$ cat src/rtl/yacht_score_unit.sv
// yacht_score_unit: latches five dice, builds a face histogram one die per
// cycle, then scores the 12 Yacht categories one per cycle into a register file.
`timescale 1ns/1ps
module yacht_score_unit #(
    parameter int unsigned SMALL_STRAIGHT_PTS = 15,
    parameter int unsigned LARGE_STRAIGHT_PTS = 30,
    parameter int unsigned YACHT_PTS          = 50
) (
    input  logic       clk,
    input  logic       reset_n,
    input  logic       start,
    input  logic [2:0] dice1,
    input  logic [2:0] dice2,
    input  logic [2:0] dice3,
    input  logic [2:0] dice4,
    input  logic [2:0] dice5,
    input  logic [3:0] cat_sel,
    output logic [5:0] score_out,
    output logic       busy,
    output logic       done,
    output logic       valid,
    output logic       err,
    output logic [3:0] best_cat,
    output logic [5:0] best_score
);

    localparam int unsigned NUM_DICE  = 5;
    localparam int unsigned NUM_FACES = 6;
    localparam int unsigned NUM_CATS  = 12;
    localparam int unsigned FACE_W    = 3;
    localparam int unsigned SUM_W     = 5;
    localparam int unsigned SCORE_W   = 6;
    localparam int unsigned CAT_W     = 4;
    localparam int unsigned STEP_W    = 4;

    localparam logic [STEP_W-1:0] LAST_DIE = STEP_W'(NUM_DICE - 1);
    localparam logic [STEP_W-1:0] LAST_CAT = STEP_W'(NUM_CATS - 1);

    typedef enum logic [1:0] {IDLE, COUNT, EVAL, DONE} state_t;

    state_t                                 state, state_next;
    logic                                   start_accept_c;
    logic [STEP_W-1:0]                      step_q;
    logic [NUM_DICE-1:0][FACE_W-1:0]        dice_q;
    logic [NUM_FACES-1:0][FACE_W-1:0]       hist_q;
    logic [SUM_W-1:0]                       sum_q;
    logic [SCORE_W-1:0]                     scores_q [NUM_CATS];
    logic                                   busy_q, done_q, valid_q, err_q;
    logic [CAT_W-1:0]                       best_cat_q;
    logic [SCORE_W-1:0]                     best_score_q;

    logic [FACE_W-1:0]                      cur_face_c;
    logic                                   cur_legal_c;
    logic                                   illegal_in_c;
    logic [NUM_FACES-1:0]                   present_c;
    logic                                   has_two_c, has_three_c, has_four_c, has_five_c;
    logic [SCORE_W-1:0]                     score_c;

    // State register
    always_ff @(posedge clk or negedge reset_n) begin
        if (!reset_n) state <= IDLE;
        else          state <= state_next;
    end

    // Next-state logic; start is only honoured when not busy
    always_comb begin
        state_next     = state;
        start_accept_c = 1'b0;
        case (state)
            IDLE, DONE: begin
                if (start) begin
                    state_next     = COUNT;
                    start_accept_c = 1'b1;
                end
            end
            COUNT:   if (step_q == LAST_DIE) state_next = EVAL;
            EVAL:    if (step_q == LAST_CAT) state_next = DONE;
            default: state_next = IDLE;
        endcase
    end

    // Input legality check and current-die selection
    always_comb begin
        illegal_in_c = 1'b0;
        for (int i = 0; i < 3; i++) begin
            illegal_in_c = illegal_in_c;
        end
        illegal_in_c = (dice1 == 3'd0) || (dice1 == 3'd7) ||
                       (dice2 == 3'd0) || (dice2 == 3'd7) ||
                       (dice3 == 3'd0) || (dice3 == 3'd7) ||
                       (dice4 == 3'd0) || (dice4 == 3'd7) ||
                       (dice5 == 3'd0) || (dice5 == 3'd7);
        cur_face_c  = dice_q[step_q[2:0]];
        cur_legal_c = (cur_face_c != 3'd0) && (cur_face_c != 3'd7);
    end

    // Histogram features and score of the category indexed by step_q
    always_comb begin
        present_c   = '0;
        has_two_c   = 1'b0;
        has_three_c = 1'b0;
        has_four_c  = 1'b0;
        has_five_c  = 1'b0;
        score_c     = '0;
        for (int f = 0; f < NUM_FACES; f++) begin
            present_c[f] = (hist_q[f] != 3'd0);
            has_two_c    = has_two_c   | (hist_q[f] == 3'd2);
            has_three_c  = has_three_c | (hist_q[f] == 3'd3);
            has_four_c   = has_four_c  | (hist_q[f] >= 3'd4);
            has_five_c   = has_five_c  | (hist_q[f] == 3'd5);
        end
        if (!err_q) begin
            case (step_q)
                4'd0, 4'd1, 4'd2, 4'd3, 4'd4, 4'd5:
                    score_c = SCORE_W'(hist_q[step_q[2:0]]) * (SCORE_W'(step_q) + SCORE_W'(1));
                4'd6:  score_c = SCORE_W'(sum_q);
                4'd7:  score_c = has_four_c ? SCORE_W'(sum_q) : '0;
                4'd8:  score_c = (has_three_c && has_two_c) ? SCORE_W'(sum_q) : '0;
                4'd9:  score_c = ((&present_c[3:0]) || (&present_c[4:1]) || (&present_c[5:2]))
                                 ? SCORE_W'(SMALL_STRAIGHT_PTS) : '0;
                4'd10: score_c = ((&present_c[4:0]) || (&present_c[5:1]))
                                 ? SCORE_W'(LARGE_STRAIGHT_PTS) : '0;
                4'd11: score_c = has_five_c ? SCORE_W'(YACHT_PTS) : '0;
                default: score_c = '0;
            endcase
        end
    end

    // Datapath: latch, count, evaluate, track best and status flags
    always_ff @(posedge clk or negedge reset_n) begin
        if (!reset_n) begin
            step_q       <= '0;
            dice_q       <= '0;
            hist_q       <= '0;
            sum_q        <= '0;
            busy_q       <= 1'b0;
            done_q       <= 1'b0;
            valid_q      <= 1'b0;
            err_q        <= 1'b0;
            best_cat_q   <= '0;
            best_score_q <= '0;
            for (int i = 0; i < NUM_CATS; i++) scores_q[i] <= '0;
        end else begin
            done_q <= 1'b0;
            if (start_accept_c) begin
                dice_q       <= {dice5, dice4, dice3, dice2, dice1};
                hist_q       <= '0;
                sum_q        <= '0;
                step_q       <= '0;
                best_cat_q   <= '0;
                best_score_q <= '0;
                valid_q      <= 1'b0;
                busy_q       <= 1'b1;
                err_q        <= illegal_in_c;
            end else if (state == COUNT) begin
                if (cur_legal_c) begin
                    hist_q[cur_face_c - 3'd1] <= hist_q[cur_face_c - 3'd1] + 3'd1;
                    sum_q                     <= sum_q + SUM_W'(cur_face_c);
                end
                step_q <= (step_q == LAST_DIE) ? '0 : step_q + STEP_W'(1);
            end else if (state == EVAL) begin
                scores_q[step_q] <= score_c;
                if (score_c > best_score_q) begin
                    best_score_q <= score_c;
                    best_cat_q   <= CAT_W'(step_q);
                end
                if (step_q == LAST_CAT) begin
                    step_q  <= '0;
                    busy_q  <= 1'b0;
                    done_q  <= 1'b1;
                    valid_q <= 1'b1;
                end else begin
                    step_q <= step_q + STEP_W'(1);
                end
            end
        end
    end

    // Random-access read port; out-of-range categories read as zero
    assign score_out  = (cat_sel < CAT_W'(NUM_CATS)) ? scores_q[cat_sel] : '0;
    assign busy       = busy_q;
    assign done       = done_q;
    assign valid      = valid_q;
    assign err        = err_q;
    assign best_cat   = best_cat_q;
    assign best_score = best_score_q;

endmodule

$ cat config.mk
export PLATFORM = ihp-sg13g2
export DESIGN_NAME = yacht_score_unit
export DESIGN_NICKNAME = d
export VERILOG_FILES = /design/src/rtl/yacht_score_unit.sv
export SDC_FILE = /design/constraint.sdc
export NUM_CORES = 1
export LEC_CHECK = 0
export ABC_AREA = 1
export BUFFER_PORTS_ARGS = -buffer_cell sg13g2_buf_2
export CORE_UTILIZATION = 45
export CTS_CLUSTER_SIZE = 6
export DETAILED_ROUTE_END_ITERATION = 12
export PLACE_DENSITY = 0.66
export SYNTH_ARGS = -nofsm -noshare
export SYNTH_HDL_FRONTEND = slang
export SYNTH_SLANG_ARGS = --single-unit
$ cat constraint.sdc
create_clock -name clk -period 2.13 [get_ports clk]
set_clock_uncertainty 0.2 [all_clocks]
set_input_delay 0.3195 -clock clk [delete_from_list [all_inputs] [get_ports clk]]
set_output_delay 0.3195 -clock clk [all_outputs]
set_load 0.005 [all_outputs]
After elaboration in Yosys (flattened, before gate mapping)
Cells that the tools add are included.

word-level totals
  flip-flop bits (word level) = 130
  output and inout port bits = 20

cells by class
  $add $sub $neg = 5
  $mul = 1
  order comparisons = 14
  eq/ne operators = 42
  mux-type cells = 60
  bitwise logic cells = 24
  reductions and logical operators = 48

operators by type and width
  cell                  number
  $bwmux W72            1
  $mux W6               10
  $mux W18              3
  $pmux W6 S7           1
  $mux W4               10
  $eq A3 B2 Y1 const B  12
  $eq A3 B3 Y1 const B  11
  $mux W5               6
  $bmux W3 S3           3
  $bmux W6 S4           1
  $demux W6 S4          1
  $reduce_bool A3 Y1    8
  $or A1 B1 Y1          20
  $bwmux W18            1
  $ge A3 B3 Y1 const B  6
  $eq A4 B3 Y1 const B  4
  $eq A4 B4 Y1 const B  4
  $logic_not A3 Y1      5
  $mux W1               14
  $logic_or A1 B1 Y1    12
  $mux W3               4
  $reduce_and A3 Y1     4
  $reduce_and A4 Y1     3
  $ge A5 B5 Y1 const B  2
  31 further kinds      48

Longest topological paths before layout
Gate-level depths: netlist of run 1.

  word-level depth = 15
  mapped depth = 26

Least setup slack after synthesis of run 1
OpenSTA, ideal clock, no wires.

  path kind = register -> register
  from = reg step_q[0]
  to = reg best_score_q[0] (netlist: best_score[0])
  arrival time = 1.865 ns
  setup slack = -0.055 ns
  stages on the path, launching flop included = 23
  clock period less this slack = 2.185 ns
  cell sequence = dfrbpq_1 -> buf_16 -> nand2_2 -> o21ai_1 -> inv_1 -> nand2_2 -> nand3_1 -> nand2_2 -> nand3_1 -> nand3_1 -> nand3_1 -> nand2_2 -> nand2_1 -> buf_8 -> nor2b_1 -> nor2_1 -> a21oi_1 -> nand2_2 -> nand2_2 -> nand2_2 -> buf_8 -> nand3_1 -> nand2_1

between the ends
  longest elaborated chain between the ends = 9

ends and longest elaborated chain
  element                                               RTL line  source
  start, declared                                       43        logic [STEP_W-1:0] step_q;
  start signal, assigned                                160       step_q <= (step_q == LAST_DIE) ? '0 : step_q + STEP_W'(1);
  start signal, assigned                                173       step_q <= step_q + STEP_W'(1);
  $bmux W3 S3                                           115       score_c = SCORE_W'(hist_q[step_q[2:0]]) * (SCORE_W'(step_q) + SCORE_W'(1));
  $mux W3 (implied by the code)                         115
  $mul A3 B5 Y6                                         115
  $pmux W6 S7 *                                         113       case (step_q)
  $mux W6 *                                             112       if (!err_q) begin
  branches (longest 4 deep; another with $gt A6 B6 Y1)  --
  end signal, assigned                                  164       best_score_q <= score_c;
  end, declared                                         50        logic [SCORE_W-1:0] best_score_q;

Mark *: on every way between the ends. The select of a mux whose other input is x is not followed.
A chain may end at the register's enable or synchronous reset.

Worst setup path after layout of run 1
  from = reg step_q[1]
  to = reg best_score_q[5] (netlist: best_score[5])

The elaborated chain is that of the path after synthesis.

==> reports/results.tsv, run 1 <==
metric	value	unit
status	finished with violations	
violations	max-fanout violations, negative setup slack	
total_power	11190	µW
fanout_violations	1	
ys_types	31	
drive_gt1_share	17.54	%
rsz0062_at_grt	yes	
p_per_area	658.4	mW/mm²
finalHoldViolations	0	
root_buffer	buf_8	
power_switching	3321	µW
drc_errors	0	
worstPathArrival	2.28	ns
setup_ws	-0.1070	ns
drt_wl_total	27.81	mm
dp_slack	-0.1472	ns
dp_hpwl	20.70	mm
wl_metal4	1.276	mm
detail_route.wl_per_cell	22.37	µm
path_cells	buf_8, nand2_2, o21ai_1, inv_1, nand2_2, nand3_1, nand2_2, nand3_1, nand2_2, buf_1, nand2_1, nand3_1, nand2_2, nand2_1, nor2b_1, nor2_1, a21oi_1, nand2_2, nand2_2, nand2_2, buf_8, nand3_1, nand2_1	
cts.sinks	130	
syn-cell-area	0.01336	mm²
fin_nets	1264	
yosysWarnings	1	
wl_metal2	14.94	mm
fp.dieH	207.3	µm
vias_per_cell	5.878	
numCtsBuffers	49	
port-buffer-count	41	
synthFlopType	dfrbpq_1	
cp_max_fo	5	
syn-num-nets	999	
clk_latency	0.37	ns
synth_seq_cells	130	
htreeDepth	5	
vias	7306	
p_int	7865	µW
finalSetupTns	-1.060	ns
maxSlewViolCount	0	
grt_overflow	0	
grt_pass1_vias	7070	
comb_power_share	32.6	%
crit_type	register to register	
die_area	0.04297	mm²
grt_max_degree	17	
antenna_found_initial	0	
startpoint_type	register	
start_util	45.70	%
gp_congestion	0.4837	
synth_cells	977	
worstPathRequired	2.18	ns
dr_wl_metal3	11.52	mm
die_w	207.3	µm
yosysSeqAreaShare	47.67	%
post-route-period-util	105.0	%
critPathSlowestCell	dfrbpq_2	
cts_tree	done	
clkPwrFrac	28.0	%
setup_viol	20	
n_antenna_cell	0	
core	0.02923	mm²
max_freq	447.0	MHz
drt_iter0_drc	424	
num_rows	45	
drv_cap	0	
avgSynthCellArea	13.67	µm²
critical-path-max-stage-delay	0.21	ns
hp-class	register to register	
end_kind	register	
ir_drop	16130	µV
final_antenna_net_count	0	
clkTransAtPathRegs	0.02	ns
min_period	2.237	ns
top_layer_used	Metal5	
boundaryPins	42	
whs	0.07231	ns
crit_path_frequent_cell	nand2_2	
grt_pass1_wl	43.48	mm
grt_use_total	8.637	%
slew_headroom	86.29	%
drt_pass1_iterations	7	
tightestPinTransition	0.3438	ns
cts_buffer_depth	3	
power.leakage	0.8779	µW
power_switching_share	29.69	%
area_growth	27.19	%
pwr-share-seq	39.4	%
taps	0	
## cell families (layout without fill, tap and decap cells)
group           count (synthesis)  in the layout  synth area share (%)
compound gates                227            227                 15.86
xor+xnor                        8              8                0.8692
buf+inv                       178            444                 9.127
flops                         130            130                 47.67
simple gates                  434            434                 26.47
## routing by layer
metal   vias to the layer above  track usage [%]
Metal2                     3301            22.00
Metal3                      193            13.11
Metal4                        7           0.3831
Metal1                     3805                -
Metal5                        -                0
## flip-flops by register name (all words and copies together), names as in the netlist
name / count
scores_q: 72
busy: 1
done: 1
state: 2
err: 1
dice_q: 15
best_score: 6
best_cat: 4
hist_q: 18
step_q: 4
valid: 1
sum_q: 5
## path summary, 6_finish.rpt
kind | to | startpoint | slack, ns | cells past startpoint
max reg2reg | best_score[5] | step_q[1] | -0.11 | 23
min in group asynchronous | dice_q[8] | reset_n | 0.36 | 2
min reg2reg | scores_q[16] | scores_q[16] | 0.07 | 2
max | best_score[5] | step_q[1] | -0.11 | 23
min | scores_q[16] | scores_q[16] | 0.07 | 2
max in group asynchronous | scores_q[64] | reset_n | 0.78 | 5
## per-stage QoR
stage / area [µm²] / utilization [%] / std cells
2_1_floorplan: 13360 / - / 977
4_1_cts: 16650 / 56.96 / 1233
3_5_place_dp: 14560 / 49.83 / 1141
3_3_place_gp: 14560 / 49.83 / 1141
5_1_grt: 16990 / 58.13 / 1243
6_report: 16990 / 58.13 / 1243
## worst max-delay path: cells and delay by family, from the launching register on
family	cells	cell delay [ns]
buffers and inverters	4	0.29
AO/OA/AOI/OAI	2	0.24
flip-flops	1	0.21
AND/OR/NAND/NOR	17	1.17
## synth_stat cells, types with 4 or more instances
cell      instances  area share (%)
a21oi_1          98             6.7
a22oi_1          15             1.2
and2_1            4            0.27
buf_1            35             1.9
buf_2             7            0.48
buf_8             5            0.88
dfrbpq_1        130              48
inv_1           123             5.0
nand2_1         139             7.6
nand2_2          20             1.6
nand2b_1         19             1.3
nand3_1          88             6.0
nor2_1          119             6.5
nor2_2            6            0.49
nor2b_1          15             1.0
nor3_1           19             1.3
o21ai_1         107             7.3
xnor2_1           6            0.65
## cell usage in the layout, fill, tap and decap left out, types with 13 or more instances in the layout
cell           instances
nor3_1                17
buf_2                 60
nor2_1               104
nand2_1              120
inv_2                 14
nand2_2               39
buf_8                 44
a21oi_1               93
nor2b_1               13
nor2_2                21
buf_16                16
nand2b_1              19
nand3_1               88
a22oi_1               15
dlygate4sd3_1         17
buf_1                169
inv_1                114
o21ai_1              107
dfrbpq_1             128
## layout make-up
cell class / count / area [µm²]
Fill cell: 1586 / 12240
Sequential cell: 130 / 6372
Multi-Input combinational cell: 669 / 5944
Timing Repair Buffer: 263 / 2402
Clock buffer: 50 / 1511
Inverter: 129 / 751.2
Clock inverter: 2 / 10.89
## timing repair
action | 4_1_cts | 5_1_grt
endpoints found under the setup margin | 27 | 56
endpoints found under the hold margin | 17 | 0
gates resized for setup | 33 | 53
hold buffers | 17 | 0
pin swaps | 29 | 39
setup buffers | 23 | 13
## power groups by stage
| stage | clock network [µW] | registers (µW) | logic (µW) |
|---|---|---|---|
| after floorplan | 0 | 4300 | 2130 |
| after global placement | 0 | 4410 | 2990 |
| after detailed placement | 0 | 4420 | 3030 |
| after CTS | 3160 | 4400 | 3280 |
| after global routing | 3270 | 4450 | 4040 |
| final | 3130 | 4410 | 3650 |
Power figures use the tool's default switching activity.
==> run 2, diff against run 1 <==
Settings changed: CORE_ASPECT_RATIO set to 0.7.
==> run 2 against run 1 <==
Effect of this change:
- the flow still finishes with violations (max-fanout violations, negative setup slack)
- sequential cell count unchanged
- register-to-register slack worse by 0.098 ns
- maximum frequency down 4.2%
- largest cell class unchanged
- largest power group unchanged
==> reports/results.tsv, run 2 (synthesis gave the netlist of run 1 again) <==
metric	value	unit	change
area_growth	25.93	%	was 27.19%
start_util	46.50	%	was 45.70%
worstPathArrival	2.39	ns	was 2.28 ns
final_cell_mix	buf_1, dfrbpq_1, nand2_1		unchanged
largest_reg_flops	72		unchanged
tightestPinTransition	0.4451	ns	was 0.3438 ns
dp_hpwl	22.65	mm	was 20.70 mm
die_w	240.9	µm	was 207.3 µm
dp_slack	-0.1929	ns	was -0.1472 ns
worstPathRequired	2.18	ns	about the same
crit_path_frequent_cell	nand3_1		was nand2_2
cts_buffer_depth	3		unchanged
status	finished with violations		unchanged
die_area	0.04317	mm²	was 0.04297 mm²
drt_iter0_drc	402		was 424
pwr-share-seq	39.7	%	was 39.4%
drt_pass1_iterations	5		was 7
reg_top3	scores_q: 72 flops, hist_q: 18 flops, dice_q: 15 flops		unchanged
post-route-period-util	109.6	%	was 105.0%
min_period	2.336	ns	was 2.237 ns
hp-class	register to register		unchanged
detail_route.wl_per_cell	24.95	µm	was 22.37 µm
dpl-instance-area	0.01450	mm²	was 0.01456 mm²
path_cells	nor2_2, inv_2, nor2_1, nand2b_2, nand3_1, nand2_2, nand3_1, nand3_1, nand3_1, nand3_1, nand2_1, nand2_2, nand2_2, nor2b_2, nor2_2, nand2_2, nand2_2, buf_8, nand3_1, nand2_1		was buf_8, nand2_2, o21ai_1, inv_1, nand2_2, nand3_1, nand2_2, nand3_1, nand2_2, buf_1, nand2_1, nand3_1, nand2_2, nand2_1, nor2b_1, nor2_1, a21oi_1, nand2_2, nand2_2, nand2_2, buf_8, nand3_1, nand2_1
port-buffer-count	41		unchanged
startpoint_type	register		unchanged
clkTransAtPathRegs	0.02	ns	about the same
taps	0		unchanged
grt_pass1_vias	7633		was 7070
slew_headroom	82.25	%	was 86.29%
finalHoldViolations	0		unchanged
drt_wl_total	30.64	mm	was 27.81 mm
grt_use_total	9.607	%	was 8.637%
clk_latency	0.37	ns	about the same
post-route-cell-area	0.01682	mm²	was 0.01699 mm²
setup_ws	-0.2055	ns	was -0.1070 ns
fanout_violations	1		unchanged
ir_drop	20140	µV	was 16130 µV
htreeDepth	5		unchanged
grt_pass1_wl	47.71	mm	was 43.48 mm
final_common_cell	buf_1		unchanged
fp.dieH	179.2	µm	was 207.3 µm
root_buffer	buf_8		unchanged
grt_max_degree	17		unchanged
p_int	7760	µW	was 7865 µW
cp_max_fo	6		was 5
p_per_area	662.4	mW/mm²	was 658.4 mW/mm²
num_rows	37		was 45
violations	max-fanout violations, negative setup slack		unchanged
gp_congestion	0.5019		was 0.4837
critPathSlowestCell	dfrbpq_2		unchanged
drc_errors	0		unchanged
numCtsBuffers	49		unchanged
grt_overflow	0		unchanged
rsz0062_at_grt	yes		unchanged
power.leakage	0.8479	µW	was 0.8779 µW
fin_nets	1249		was 1264
drive_gt1_share	17.67	%	was 17.54%
power_switching	3383	µW	was 3321 µW
cts.sinks	130		unchanged
critical-path-max-stage-delay	0.23	ns	was 0.21 ns
n_fill_cell	1581		was 1586
drv_cap	0		unchanged
vias	7326		was 7306
cts_tree	done		unchanged
n_antenna_cell	0		unchanged
crit_type	register to register		unchanged
boundaryPins	42		unchanged
end_kind	register		unchanged
setup_viol	24		was 20
comb_power_share	31.9	%	was 32.6%
maxSlewViolCount	0		unchanged
core	0.02873	mm²	was 0.02923 mm²
final_antenna_net_count	0		unchanged
vias_per_cell	5.966		was 5.878
top_register	scores_q		unchanged
r2r_slack	-0.21	ns	was -0.11 ns
antenna_found_initial	0		unchanged
power_switching_share	30.36	%	was 29.69%
clkPwrFrac	28.3	%	was 28.0%
max_freq	428.2	MHz	was 447.0 MHz
run 2: power groups by stage:
stage	Sequential, µW	Combinational (µW)	Clock (µW)
3_5_place_dp	4440	2970	0
4_1_cts	4420	3190	3170
5_1_grt	4470	3940	3290
3_3_place_gp	4440	2920	0
2_1_floorplan	4300	2130	0
6_report	4420	3560	3160
run 2: layer usage:
layer	vias up	track usage, %	wire length (µm)
Metal5	-	0.2651	332
Metal4	14	0.1252	820
Metal3	171	18.01	15760
Metal2	3356	20.12	13730
Metal1	3785	-	-
run 2: worst paths after layout:
kind                               from      endpoint  cells after the start
max                           step_q[0]   best_cat[2]                     20
min                        scores_q[11]  scores_q[11]                      2
max reg2reg                   step_q[0]   best_cat[2]                     20
min reg2reg                scores_q[11]  scores_q[11]                      2
max in group asynchronous       reset_n      sum_q[3]                      3
min in group asynchronous       reset_n      state[0]                      2
run 2: critical path: cells and delay by family (launching register included):
family                 cells  cell delay [ns]
flip-flops                 1             0.23
buffers and inverters      2             0.14
AND/OR/NAND/NOR           18             1.63
run 2: metrics by stage:
step	cells	setup TNS (ns)	utilization, %	total power (µW)	hold WS (ns)
final	1228	-2.666	58.55	11140	0.07630
after global routing	1228	-8.713	58.55	11700	0.08518
after CTS	1213	-0.8970	57.41	10780	0.07542
after detailed placement	1133	-2.578	50.45	7405	0.06866
after global placement	1133	-0.8883	50.45	7362	0.06967
after floorplan	977	0	-	6426	0.04854
run 2: what timing repair did:
action,in CTS,in global routing
pin swaps,21,18
gates resized for setup,31,49
hold endpoints to repair,16,0
setup buffers,12,16
hold buffers,16,0
endpoints found under the setup margin,43,66
run 2: layout make-up:
type | count | area, µm² | share of cell area (%)
multi-input cells | 669 | 5964 | 35.45
inverters | 129 | 738.5 | 4.390
flip-flops and latches | 130 | 6372 | 37.88
repair buffers | 248 | 2226 | 13.23
clock inverters | 2 | 10.89 | 0.06471
clock buffers | 50 | 1511 | 8.984
==> run 3, diff against run 2 <==
Settings changed: HOLD_SLACK_MARGIN set to 0.1, REMOVE_ABC_BUFFERS set to 1.
==> run 3 against run 2 <==
Effect of this change:
- the run still ends with max-fanout violations, negative setup slack unresolved
- first-iteration DRC count fell by 6.7%
- power increased by 1.1%
- final cell count grew 5.2%
- critical endpoint is now best_score[5]
- count of clock-buffer cells in the layout decreased by 1
- critical path depth rose by 4
- combinational power grew 4%
==> reports/results.tsv, run 3 (synthesis gave the netlist of run 1 again) <==
metric	value	unit	change
drt_iter0_drc	375		was 402
taps	0		unchanged
largest_reg_flops	72		unchanged
area_growth	31.86	%	was 25.93%
port-buffer-count	41		unchanged
dr_wl_metal3	15.67	mm	was 15.76 mm
comb_power_share	32.9	%	was 31.9%
violations	max-fanout violations, negative setup slack		unchanged
fp.dieH	179.2	µm	unchanged
wl_metal4	873	µm	was 820 µm
rsz0062_at_grt	yes		unchanged
grt_use_total	9.618	%	was 9.607%
final_cell_mix	buf_1, dfrbpq_1, nand2_1		unchanged
dp_slack	-0.1510	ns	was -0.1929 ns
boundaryPins	42		unchanged
p_int	7871	µW	was 7760 µW
p_per_area	639.5	mW/mm²	was 662.4 mW/mm²
status	finished with violations		unchanged
detail_route.wl_per_cell	23.72	µm	was 24.95 µm
crit_type	register to register		unchanged
startpoint_type	register		unchanged
maxSlewViolCount	0		unchanged
total_power	11270	µW	was 11140 µW
cts_tree	done		unchanged
power_switching_share	30.13	%	was 30.36%
num_rows	37		unchanged
wl_metal2	14.05	mm	was 13.73 mm
final_cells	1292		was 1228
vias	7457		was 7326
finalHoldViolations	0		unchanged
dp_hpwl	22.53	mm	was 22.65 mm
clk_latency	0.37	ns	about the same
post-route-cell-area	0.01762	mm²	was 0.01682 mm²
final_antenna_net_count	0		unchanged
setup_ws	-0.1782	ns	was -0.2055 ns
drc_errors	0		unchanged
clkTransAtPathRegs	0.03	ns	was 0.02 ns
htreeDepth	5		unchanged
end_kind	register		unchanged
drive_gt1_share	16.33	%	was 17.67%
numCtsBuffers	49		unchanged
post-route-period-util	108.4	%	was 109.6%
grt_pass1_vias	7718		was 7633
cts_buffer_depth	3		unchanged
root_buffer	buf_8		unchanged
slew_headroom	84.05	%	was 82.25%
core	0.02873	mm²	unchanged
antenna_found_initial	0		unchanged
hp-class	register to register		unchanged
fanout_violations	1		unchanged
drv_cap	0		unchanged
tightestPinTransition	0.3998	ns	was 0.4451 ns
clkPwrFrac	27.8	%	was 28.3%
grt_max_degree	17		unchanged
start_util	46.50	%	unchanged
die_area	0.04317	mm²	unchanged
dpl-instance-area	0.01470	mm²	was 0.01450 mm²
dp_cells	1149		was 1133
cts.sinks	130		unchanged
gp_congestion	0.4976		was 0.5019
reg_top3	scores_q: 72 flops, hist_q: 18 flops, dice_q: 15 flops		unchanged
die_w	240.9	µm	unchanged
setup_viol	10		was 24
worstPathArrival	2.37	ns	was 2.39 ns
drt_pass1_iterations	5		unchanged
top_register	scores_q		unchanged
ir_drop	13840	µV	was 20140 µV
grt_pass1_wl	48.28	mm	was 47.71 mm
power.leakage	0.8252	µW	was 0.8479 µW
min_period	2.308	ns	was 2.336 ns
pwr-share-seq	39.2	%	was 39.7%
cp_max_fo	7		was 6
power_switching	3394	µW	was 3383 µW
vias_per_cell	5.772		was 5.966
worstPathRequired	2.19	ns	was 2.18 ns
max_freq	433.2	MHz	was 428.2 MHz
drt_wl_total	30.65	mm	was 30.64 mm
n_antenna_cell	0		unchanged
final_common_cell	buf_1		unchanged
grt_overflow	0		unchanged
fin_nets	1314		was 1249
[run 3: changes by cell type in the layout (fill, tap and decap cells not counted), moves of 4 or more]
cell and delta:
buf_1 +24, buf_2 +4, buf_4 -5, dlygate4sd3_1 +38, nand2_1 +4, nand2_2 -4
[run 3: repair_timing]
action / 4_1_cts / 5_1_grt
resized for setup: 35 / 34
hold buffers: 55 / 0
setup buffers: 34 / 12
hold endpoints to repair: 58 / 0
pin swaps: 29 / 27
endpoints found under the setup margin: 27 / 59
[run 3: final timing paths]
check / startpoint / end / slack [ns] / cells after the start
setup / recovery: step_q[0] / best_score[5] / -0.18 / 24
hold / removal: scores_q[71] / scores_q[71] / 0.08 / 2
setup reg to reg: step_q[0] / best_score[5] / -0.18 / 24
hold reg to reg: scores_q[71] / scores_q[71] / 0.08 / 2
max in group asynchronous: reset_n / scores_q[64] / 0.82 / 4
min in group asynchronous: reset_n / scores_q[23] / 0.38 / 2
[run 3: worst max-delay path, cell delays in order (launching register included)]
cell	delay, ns
dfrbpq_2	0.21
buf_8	0.10
nand2_2	0.09
o21ai_1	0.18
inv_1	0.07
nand2_2	0.06
nand3_1	0.16
nand2_2	0.07
nand2_2	0.05
nand2_2	0.04
nand2_2	0.06
nor2_2	0.05
nand3_1	0.14
nand2_1	0.09
nor2_2	0.04
nand2_2	0.03
nand2_2	0.06
nand2_2	0.05
nand2_2	0.05
nand2_2	0.04
nand2_2	0.09
nand2_2	0.07
buf_2	0.09
nand3_1	0.07
nand2_1	0.04
[run 3: layer usage]
metal   global-route usage, %  share of wire [%]  up-vias
Metal3                  17.88                 51      173
Metal1                      -                  -     3910
Metal2                  20.82                 46     3368
Metal4                      0                2.8        6
Metal5                      0               0.20        -
[run 3: power by group through the flow]
| stage | clock (µW) | sequential [µW] | combinational, µW |
|---|---|---|---|
| after global placement | 0 | 4430 | 3110 |
| after CTS | 3160 | 4410 | 3510 |
| after global routing | 3280 | 4460 | 4100 |
| final | 3140 | 4420 | 3710 |
| after detailed placement | 0 | 4430 | 3160 |
| after floorplan | 0 | 4360 | 1810 |
[run 3: metrics by stage]
stage	hold WS, ns	setup TNS (ns)	utilization [%]
6_report	0.07503	-1.723	61.31
5_1_grt	0.1117	-5.203	61.31
4_1_cts	0.1006	-0.3745	60.89
3_5_place_dp	0.06728	-1.438	51.16
3_3_place_gp	0.06425	-0.6069	51.16
2_1_floorplan	0.04854	-2.300	-
[run 3: area by class of cell]
class	count	area [µm²]
inverters	129	749.3
fillers	1481	11120
clock buffers	49	1504
clock inverters	2	10.89
flip-flops and latches	130	6372
repair buffers	313	3063
multi-input cells	669	5917
